### src/rtl/tff_seq_ctrl.sv
// Command sequencer for a bank of toggle flip-flops: accepts TOGGLE/COUNT/CLEAR/NOP
// commands over valid/ready and drives the registered per-bit toggle vector.
module tff_seq_ctrl #(
    parameter int WIDTH = 4,
    parameter int CNT_W = 8
) (
    input  logic             clk,
    input  logic             rst,
    input  logic             cmd_valid,
    output logic             cmd_ready,
    input  logic [1:0]       cmd_op,
    input  logic [WIDTH-1:0] cmd_mask,
    input  logic [CNT_W-1:0] cmd_len,
    output logic [WIDTH-1:0] t_out,
    output logic [WIDTH-1:0] q,
    output logic             busy,
    output logic             done
);

    localparam logic [1:0] OP_TOGGLE = 2'b00;
    localparam logic [1:0] OP_COUNT  = 2'b01;
    localparam logic [1:0] OP_CLEAR  = 2'b10;

    typedef enum logic [1:0] {
        IDLE = 2'b00,
        EXEC = 2'b01,
        DONE = 2'b10
    } state_t;

    state_t           state, state_next;
    logic [CNT_W-1:0] rem, rem_next;
    logic [1:0]       op_reg, op_next;
    logic [WIDTH-1:0] t_next;
    logic             accept;

    // Toggle vector that makes a TFF bank count up by one: bit i flips when all lower bits are set.
    function automatic logic [WIDTH-1:0] inc_vec(input logic [WIDTH-1:0] v);
        logic [WIDTH-1:0] r;
        logic             carry;
        r     = '0;
        carry = 1'b1;
        for (int i = 0; i < WIDTH; i++) begin
            r[i]  = carry;
            carry = carry & v[i];
        end
        return r;
    endfunction

    assign cmd_ready = (state == IDLE) && rst;
    assign accept    = cmd_valid && cmd_ready;
    assign busy      = (state != IDLE);
    assign done      = (state == DONE);

    always_comb begin
        state_next = state;
        rem_next   = rem;
        op_next    = op_reg;
        t_next     = '0;
        case (state)
            IDLE: begin
                if (accept) begin
                    op_next = cmd_op;
                    case (cmd_op)
                        OP_TOGGLE: begin
                            t_next     = cmd_mask;
                            rem_next   = CNT_W'(1);
                            state_next = EXEC;
                        end
                        OP_CLEAR: begin
                            t_next     = q;
                            rem_next   = CNT_W'(1);
                            state_next = EXEC;
                        end
                        OP_COUNT: begin
                            rem_next = cmd_len;
                            if (cmd_len == '0) begin
                                state_next = DONE;
                            end else begin
                                t_next     = inc_vec(q);
                                state_next = EXEC;
                            end
                        end
                        default: begin
                            rem_next   = '0;
                            state_next = DONE;
                        end
                    endcase
                end
            end
            EXEC: begin
                rem_next = rem - CNT_W'(1);
                if (rem <= CNT_W'(1)) begin
                    state_next = DONE;
                end else if (op_reg == OP_COUNT) begin
                    // Next increment is computed from the bank value after this edge's toggle.
                    t_next = inc_vec(q ^ t_out);
                end
            end
            DONE: begin
                state_next = IDLE;
            end
            default: begin
                state_next = IDLE;
            end
        endcase
    end

    always_ff @(posedge clk or negedge rst) begin
        if (!rst) begin
            state  <= IDLE;
            rem    <= '0;
            op_reg <= '0;
            t_out  <= '0;
            q      <= '0;
        end else begin
            state  <= state_next;
            rem    <= rem_next;
            op_reg <= op_next;
            t_out  <= t_next;
            q      <= q ^ t_out;
        end
    end

endmodule

### config.mk
export PLATFORM = asap7
export DESIGN_NAME = tff_seq_ctrl
export DESIGN_NICKNAME = d
export VERILOG_FILES = /design/src/rtl/tff_seq_ctrl.sv
export SDC_FILE = /design/constraint.sdc
export NUM_CORES = 1
export LEC_CHECK = 0
export CORE_MARGIN = 1.2
export CORE_UTILIZATION = 61
export CORNER = BC
export CTS_BUF_LIST = BUFx16f_ASAP7_75t_R
export DETAILED_ROUTE_END_ITERATION = 7
export DONT_BUFFER_PORTS = 1
export PLACE_DENSITY = 0.86
export SYNTH_ARGS = -nofsm -noshare
export SYNTH_HDL_FRONTEND = slang
export SYNTH_SLANG_ARGS = --single-unit
### constraint.sdc
# times in ps, capacitances in fF
create_clock -name clk -period 243 [get_ports clk]
set_input_delay 72.9 -clock clk [delete_from_list [all_inputs] [get_ports clk]]
set_output_delay 72.9 -clock clk [all_outputs]
set_load 3 [all_outputs]
==> out/qor.csv, run 1 <==
stage;metric;value;unit
outcome;status;completed;
setup_path;r2r_end;rem[3];
pwr;comb_power_share;43.6;%
setup_path;cp_cell_sequence;AND3x1;
clock_network;cts_tree;done;
setup_path;path_buf_inv;0;
final_layout;syn_to_final_growth;17.0;%
route;avgViaCountPerCell;6.82;
setup_path;worstPathRequired;170;ps
route;drtIter0Drc;42;
route;wl;344;microns
synthesis;syn-cell-area;17.0;sq um
pwr;p_leak;9.99;nW
pwr;swShare;36.7;%
floorplan;coreArea;26.9;sq um
setup_path;cpLargestDelayFamily;flip-flops;
floorplan;die_y;7.68;microns
synthesis;ys_seq_elements;20;
timing;tightestPinTransition;63.6;ps
final_layout;antenna_cells;0;
timing;skew;1.61;ps
pwr;net-switching-power;0.000278;W
placed_design;routabilityCongestion;0.490;
final_layout;max_flop_register;rem;
floorplan;start_util;63.4;%
synthesis;synth_top_cell_area_share;44.5;%
final_layout;drive_gt1_share;20.5;%
final_layout;top_regs;rem x8, q x4, t_out x4;
final_layout;multiInputGateArea;8.50;sq um
synthesis;yosysTopAreaCell;DFFASRHQNx1;
global_route;m2_usage;16.4;%
clock_network;clock_sinks;20;
pwr;power_frac_clock;21.5;%
timing;final-setup-viol-count;0;
timing;period_share;82.5;%
pwr;p_int;0.000480;W
setup_path;cp_max_fo;9;
final_layout;fin_area;19.9;sq um
final_layout;seq_area;7.58;sq um
final_layout;finalNonFillerCells;184;
floorplan;io_pins;28;
setup_path;cp-start-kind;flop;
global_route;grt_usage;7.77;%
route;drc;0;
pwr;seq_power_share;34.9;%
synthesis;synthTopCellsByArea;DFFASRHQNx1 45%, AO21x1 7.7%, AND3x1 5.1%;
global_route;grt_start_max_net_pins;23;
setup_path;r2r_start;state[1];
global_route;grt_overflow;0;
timing;period_minus_slack;200;ps
floorplan;design.die.area;59.0;sq um
timing;fin_tns_setup;0;ps
global_route;grt_pass1_wl;573;microns
global_route;grt_pass1_vias;1200;
global_route;top_usage_layer;M2;
setup_path;ff2ff_path_depth;4;
global_route;grt_use_m4;2.90;%
synthesis;yosysUniqueCellTypes;26;
clock_network;ctsHoldBuffers;0;
pwr;peakVddDrop;20100;uV
synthesis;syn_inst;124;
pwr;power.total;0.000758;W
synthesis;yosys_warnings;1;
timing;drv_slew;0;
final_layout;nets;164;
clock_network;h-tree-depth;1;
timing;hold_viol_final;0;
floorplan;num_rows;19;
setup_path;path_class;flop to output port;
placed_design;dp_hpwl;271;microns
placed_design;place_inst;180;
final_layout;fillers;140;
floorplan;dieWidth;7.68;microns
route;ant_nets;0;
setup_path;end_kind;output port;
placed_design;place_area;18.9;sq um
global_route;grtUsagem3;15.8;%
setup_path;cp_slowest_cell;DFFASRHQNx1;
setup_path;r2r_setup_slack;49;ps
synthesis;avgSynthCellArea;0.137;sq um
setup_path;max_stage_delay;62;ps
placed_design;io_buffers;0;
route;dr.pass1.iters;4;
route;num_vias;1254;
clock_network;cts_setup_buffers;0;
clock_network;ctsResizeCount;0;
timing;rsz0062_at_grt;no;
job;cap_violations;0;
setup_path;arrival;128;ps
setup_path;path_depth;1;
timing;achievable-frequency;4.99;GHz
clock_network;path_clk_slew;8;ps
timing;slew_headroom;80.1;%
clock_network;cts_buffers;3;
route;wl_per_cell;1.87;microns
pwr;p_per_area;38100;nW/um^2
final_layout;largest_register_ffs;8;
synthesis;ys_seq_area_share;44.5;%
clock_network;clk_path_buf_depth;2;
worst_hold_path;hp-class;primary input to asynchronous set/reset pin;
clock_network;cts-root-buf;BUFx16f;
clock_network;clk-insertion-delay-late;29;ps
-- cell type report --
| class | count | area share, % |
|---|---|---|
| Clock buffer | 3 | 4.83 |
| Clock inverter | 1 | 0.293 |
| Inverter | 17 | 3.73 |
| Multi-Input combinational cell | 84 | 42.7 |
| Sequential cell | 20 | 38.1 |
| Tap cell | 38 | 5.56 |
| Tie cell | 20 | 4.39 |
| Timing Repair Buffer | 1 | 0.439 |
-- routing by layer --
metal	routed length [microns]	share of wire (%)
M2	112	33
M3	170	49
M4	41	12
M5	20	5.8
M6	0	0
M7	0	0
-- metrics by stage --
stage	hold slack, ps	utilization (%)	worst slack (ps)
floorplan	38.1	-	47.1
global placement	39.8	70.3	43.9
detailed placement	40.1	70.3	42.1
CTS	26.4	74.1	42.7
global route	25.6	74.1	37.9
finish	26.7	74.1	42.5
-- cells in the final DEF (no fill, tap or decap), types with 2 or more instances in the layout --
| master | count |
|---|---|
| AND4x1 | 4 |
| AO32x1 | 6 |
| TIEHIx1 | 20 |
| AOI21x1 | 4 |
| NOR2x1 | 3 |
| OA21x2 | 4 |
| AO21x1 | 15 |
| XOR2x2 | 4 |
| OR3x1 | 5 |
| DFFASRHQNx1 | 20 |
| OA211x2 | 4 |
| INVx1 | 17 |
| AND5x1 | 2 |
| BUFx16f | 3 |
| AND2x2 | 9 |
| AND3x1 | 10 |
| NAND2x1 | 6 |
-- cells in the mapped netlist --
library cell and instances:
DFFASRHQNx1 20, INVx1 17, AO21x1 15, AND3x1 10
AND2x2 9, AO32x1 6, NAND2x1 6, OR3x1 5
AND4x1 4, AOI21x1 4, OA211x2 4, OA21x2 4
XOR2x2 4, NOR2x1 3, AND5x1 2, AND2x4 1
AO21x2 1, AOI211x1 1, BUFx2 1, BUFx3 1
OAI22x1 1, OR2x2 1, OR3x2 1, OR4x1 1
OR5x1 1, TIEHIx1 1
-- how the worst max path moves through the flow --
stage                from        end  slack [ps]
6_report         state[1]  cmd_ready          43
2_1_floorplan  cmd_len[4]   t_out[3]          47
3_5_place_dp   cmd_len[4]   t_out[3]          42
5_1_grt          state[1]  cmd_ready          38
4_1_cts          state[1]  cmd_ready          43
3_3_place_gp   cmd_len[4]   t_out[3]          44
-- power by group through the flow --
stage,Sequential (W),Combinational (W),Clock [W]
final,0.000265,0.000331,0.000163
after global routing,0.000269,0.000347,0.000168
after CTS,0.000265,0.000330,0.000163
after detailed placement,0.000266,0.000328,0
after global placement,0.000264,0.000322,0
after floorplan,0.000256,0.000305,0
-- cell families (layout without fill, tap and decap cells) --
group | after synthesis | in the layout | synth area share (%)
compound gates | 36 | 36 | 22.2
flops | 20 | 20 | 44.5
simple gates | 44 | 44 | 24.0
xor+xnor | 4 | 4 | 3.77
buf+inv | 19 | 22 | 5.31
other cells | 1 | 20 | 0.257
Note: power is estimated with default switching activity, not from simulation.
==> run 2: changes to the inputs <==
==> constraint.sdc (replaced) <==
# times in ps, capacitances in fF
create_clock -name clk -period 185 [get_ports clk]
set_input_delay 55.5 -clock clk [delete_from_list [all_inputs] [get_ports clk]]
set_output_delay 55.5 -clock clk [all_outputs]
set_load 3 [all_outputs]
==> out/qor.csv, run 2 (same netlist as run 1, synthesis figures left out) <==
stage;metric;value;unit
outcome;status;completed;
setup_path;cp_cell_sequence;BUFx3 > AND3x1 > BUFx3;
pwr;peakVddDrop;25300;uV
route;num_vias;1362;
timing;slew_headroom;82.5;%
global_route;grt_overflow;0;
global_route;grt_pass1_wl;591;microns
pwr;p_leak;11.3;nW
global_route;grt_start_max_net_pins;23;
floorplan;io_pins;28;
final_layout;most-common-layout-cells;20 x DFFASRHQNx1, 20 x TIEHIx1, 17 x INVx1, 15 x AO21x1, 14 x BUFx3;
placed_design;dp_hpwl;272;microns
timing;fin_tns_setup;0;ps
clock_network;clock_sinks;20;
final_layout;drive_gt1_share;27.0;%
timing;achievable-frequency;5.52;GHz
clock_network;ctsHoldBuffers;0;
final_layout;fillers;127;
final_layout;max_flop_register;rem;
route;dr.pass1.iters;2;
setup_path;end_kind;output port;
global_route;grt_pass1_vias;1239;
route;drc;0;
global_route;grt_usage;7.89;%
timing;period_share;98.0;%
clock_network;cts-root-buf;BUFx16f;
placed_design;io_buffers;0;
final_layout;seq_area;7.58;sq um
final_layout;largest_register_ffs;8;
clock_network;cts_buffers;3;
route;ant_nets;0;
clock_network;clk_path_buf_depth;2;
setup_path;worstPathRequired;130;ps
route;avgViaCountPerCell;6.91;
setup_path;cp-start-kind;flop;
setup_path;path_class;flop to output port;
floorplan;die_y;7.68;microns
timing;skew;1.48;ps
clock_network;cts_tree;done;
job;cap_violations;0;
floorplan;dieWidth;7.68;microns
final_layout;syn_to_final_growth;23.7;%
final_layout;antenna_cells;0;
floorplan;num_rows;19;
timing;period_minus_slack;181;ps
clock_network;clk-insertion-delay-late;29;ps
floorplan;start_util;63.4;%
pwr;p_per_area;49900;nW/um^2
final_layout;multiInputGateArea;8.50;sq um
floorplan;coreArea;26.9;sq um
setup_path;arrival;126;ps
setup_path;cp_slowest_cell;DFFASRHQNx1;
worst_hold_path;hp-class;primary input to asynchronous set/reset pin;
route;wl_per_cell;1.92;microns
timing;hold_viol_final;0;
timing;final-setup-viol-count;0;
clock_network;h-tree-depth;1;
clock_network;path_clk_slew;9;ps
timing;drv_slew;0;
clock_network;ctsResizeCount;0;
timing;tightestPinTransition;56.0;ps
pwr;power.total;0.00105;W
placed_design;routabilityCongestion;0.514;
final_layout;nets;177;
floorplan;design.die.area;59.0;sq um
route;drtIter0Drc;51;
setup_path;cp_max_fo;3;
route;wl;378;microns
setup_path;critPathMostFrequentCell;BUFx3;
clock_network;cts_setup_buffers;0;
final_layout;top_regs;rem x8, q x4, t_out x4;
setup_path;max_stage_delay;42;ps
[run 2: changes by cell type in the layout (fill, tap and decap cells not counted), sizes merged]
cell  before  now
BUF        4   17
[run 2: cell type report]
| class | instances | area share, % |
|---|---|---|
| clock buffers | 3 | 4.57 |
| clock inverters | 1 | 0.346 |
| flip-flops and latches | 20 | 36.0 |
| repair buffers | 14 | 5.81 |
| multi-input cells | 84 | 40.3 |
| inverters | 17 | 3.53 |
| tie cells | 20 | 4.15 |
| well taps | 38 | 5.26 |
[run 2: power by group]
part / leakage [nW] / internal, W / switching [W]
clock network: 1.03 / 0.000151 / 0.0000660
registers: 2.27 / 0.000268 / 0.0000652
logic: 7.97 / 0.000252 / 0.000249
total: 11.3 / 0.000671 / 0.000380
[run 2: worst paths after layout]
| kind | to | cells past startpoint | startpoint | slack [ps] |
|---|---|---|---|---|
| max in group asynchronous | op_reg[0] | 0 | rst | 165 |
| min reg2reg | op_reg[0] | 1 | op_reg[0] | 42 |
| max reg2reg | t_out[3] | 5 | state[1] | 7 |
| min in group clk | op_reg[1] | 1 | cmd_op[1] | 29 |
| min | rem[1] | 0 | rst | 9 |
| max | cmd_ready | 3 | state[0] | 4 |
[run 2: stage by stage]
stage	area, sq um	hold slack [ps]	utilization, %	instances	setup WS [ps]
finish	21.1	8.91	78.4	197	3.78
global route	21.1	7.79	78.4	197	-0.114
CTS	20.8	8.74	77.4	194	0.538
detailed placement	19.8	39.0	73.6	190	2.51
global placement	19.8	39.0	73.6	190	3.26
floorplan	17.9	38.1	-	143	6.52
[run 2: per-layer routing]
layer	vias to the layer above	GRT usage, %	wire length (microns)
M7	-	0	0
M6	0	0	0
M5	0	2.90	22
M4	22	2.82	41
M3	101	16.1	186
M2	749	16.7	127
M1	490	-	-
[run 2: critical path: cells and delay by family, from the launching register on]
kind	cells	cell delay, ps
and+or+nand+nor	1	22
buffers and inverters	2	34
DFF	1	42
==> run 3: changes to the inputs <==
--- a/config.mk
+++ b/config.mk
@@ -12,6 +12,7 @@
 export DETAILED_ROUTE_END_ITERATION = 7
 export DONT_BUFFER_PORTS = 1
 export PLACE_DENSITY = 0.86
+export REMOVE_ABC_BUFFERS = 1
 export SYNTH_ARGS = -nofsm -noshare
 export SYNTH_HDL_FRONTEND = slang
 export SYNTH_SLANG_ARGS = --single-unit
==> constraint.sdc (replaced) <==
# times in ps, capacitances in fF
create_clock -name clk -period 205 [get_ports clk]
set_input_delay 61.5 -clock clk [delete_from_list [all_inputs] [get_ports clk]]
set_output_delay 61.5 -clock clk [all_outputs]
set_load 3 [all_outputs]
==> out/qor.csv, run 3 (same netlist as run 1, synthesis figures left out) <==
stage;metric;value;unit
global_route;grtUsagem3;13.0;%
clock_network;clk_path_buf_depth;2;
job;cap_violations;0;
setup_path;cp_cell_sequence;AND3x1 > AND3x1 > AND2x2 > OR3x1 > OA211x2;
final_layout;nets;168;
pwr;comb_power_share;45.5;%
route;drtIter0Drc;28;
timing;skew;1.34;ps
global_route;grt_use_m4;3.18;%
route;ant_nets;0;
placed_design;dp_hpwl;257;microns
floorplan;io_pins;28;
final_layout;fin_area;20.3;sq um
pwr;peakVddDrop;23500;uV
global_route;grt_pass1_vias;1192;
clock_network;cts_setup_buffers;0;
timing;hold_viol_final;0;
setup_path;end_kind;flop;
placed_design;routabilityCongestion;0.507;
global_route;grt_overflow;0;
route;m4_length;43;microns
clock_network;h-tree-depth;1;
setup_path;max_stage_delay;51;ps
setup_path;cp_max_fo;7;
setup_path;worstPathRequired;220;ps
floorplan;coreArea;26.9;sq um
route;wl_per_cell;1.79;microns
route;drc;0;
final_layout;max_flop_register;rem;
route;wl_m3;154;microns
global_route;grt_start_max_net_pins;23;
pwr;seq_power_share;33.1;%
setup_path;path_buf_inv;0;
pwr;net-switching-power;0.000335;W
timing;slew_headroom;82.3;%
final_layout;antenna_cells;0;
setup_path;critPathMostFrequentCell;AND3x1;
clock_network;cts-root-buf;BUFx16f;
placed_design;io_buffers;0;
setup_path;cpLargestDelayFamily;simple AND/OR/NAND/NOR gates;
setup_path;r2r_start;rem[1];
worst_hold_path;hp-class;primary input to asynchronous set/reset pin;
pwr;p_per_area;45200;nW/um^2
setup_path;cp-startpoint;rem[1];
clock_network;cts_tree;done;
timing;fin_tns_setup;0;ps
route;wl;337;microns
global_route;m2_usage;15.1;%
pwr;swShare;36.5;%
floorplan;die_y;7.68;microns
clock_network;ctsHoldBuffers;0;
placed_design;place_area;19.2;sq um
final_layout;top_regs;rem x8, q x4, t_out x4;
route;dr.pass1.iters;2;
clock_network;ctsResizeCount;0;
outcome;status;completed;
pwr;p_int;0.000582;W
floorplan;dieWidth;7.68;microns
global_route;top_usage_layer;M2;
floorplan;design.die.area;59.0;sq um
setup_path;cp_slowest_cell;DFFASRHQNx1;
setup_path;path_class;flop to flop;
timing;rsz0062_at_grt;no;
timing;final-setup-viol-count;0;
final_layout;largest_register_ffs;8;
timing;achievable-frequency;5.40;GHz
route;num_vias;1301;
final_layout;syn_to_final_growth;19.1;%
setup_path;cp-start-kind;flop;
clock_network;path_clk_slew;9;ps
final_layout;drive_gt1_share;22.7;%
timing;drv_slew;0;
pwr;power_frac_clock;21.4;%
clock_network;cts_buffers;3;
floorplan;start_util;63.4;%
final_layout;most-common-layout-cells;20 x DFFASRHQNx1, 20 x TIEHIx1, 17 x INVx1, 15 x AO21x1, 10 x AND3x1;
timing;period_minus_slack;185;ps
pwr;p_leak;10.4;nW
route;avgViaCountPerCell;6.92;
setup_path;arrival;200;ps
global_route;grt_usage;7.12;%
clock_network;clock_sinks;20;
global_route;grt_pass1_wl;529;microns
timing;period_share;90.3;%
clock_network;clk-insertion-delay-late;29;ps
floorplan;num_rows;19;
route;m2_length;113;microns
timing;tightestPinTransition;56.5;ps
[run 3: final timing paths]
kind                       cells past startpoint  slack [ps]        end
max                                            5          20     rem[7]
min                                            0          15  op_reg[1]
max reg2reg                                    5          20     rem[7]
min reg2reg                                    1          40  op_reg[0]
max in group asynchronous                      0         179   state[0]
min in group clk                               1          35  op_reg[1]
[run 3: power groups by stage]
stage | registers (W) | logic, W | clock network (W)
after floorplan | 0.000307 | 0.000357 | 0
after global placement | 0.000304 | 0.000406 | 0
after detailed placement | 0.000306 | 0.000412 | 0
after CTS | 0.000304 | 0.000415 | 0.000196
after global routing | 0.000309 | 0.000434 | 0.000202
final | 0.000304 | 0.000417 | 0.000196
[run 3: area by class of cell]
type | instances | area, sq um
multi-input cells | 84 | 8.50
flip-flops and latches | 20 | 7.58
fillers | 131 | 6.59
well taps | 38 | 1.11
clock buffers | 3 | 0.962
tie cells | 20 | 0.875
inverters | 17 | 0.744
repair buffers | 5 | 0.437
clock inverters | 1 | 0.0729
[run 3: per-stage QoR]
stage	instances	hold slack (ps)	setup slack (ps)	utilization [%]	power, W
after floorplan	141	38.1	9.10	-	0.000663
after global placement	184	39.3	17.6	71.6	0.000710
after detailed placement	184	39.9	16.9	71.6	0.000718
after CTS	188	14.4	19.3	75.5	0.000915
after global routing	188	13.8	14.8	75.5	0.000944
final	188	14.8	19.9	75.5	0.000917
[run 3: per-layer routing]
layer,vias up,share of wire (%)
M3,113,46
M6,0,0
M7,-,0
M2,692,34
M4,24,13
M5,0,8.0
M1,472,-
[run 3: worst register-to-register path, stage delays in order, from the launching register on]
cell and delay (ps):
DFFASRHQNx1 51, AND3x1 30, AND3x1 36, AND2x2 24, OR3x1 12, OA211x2 19
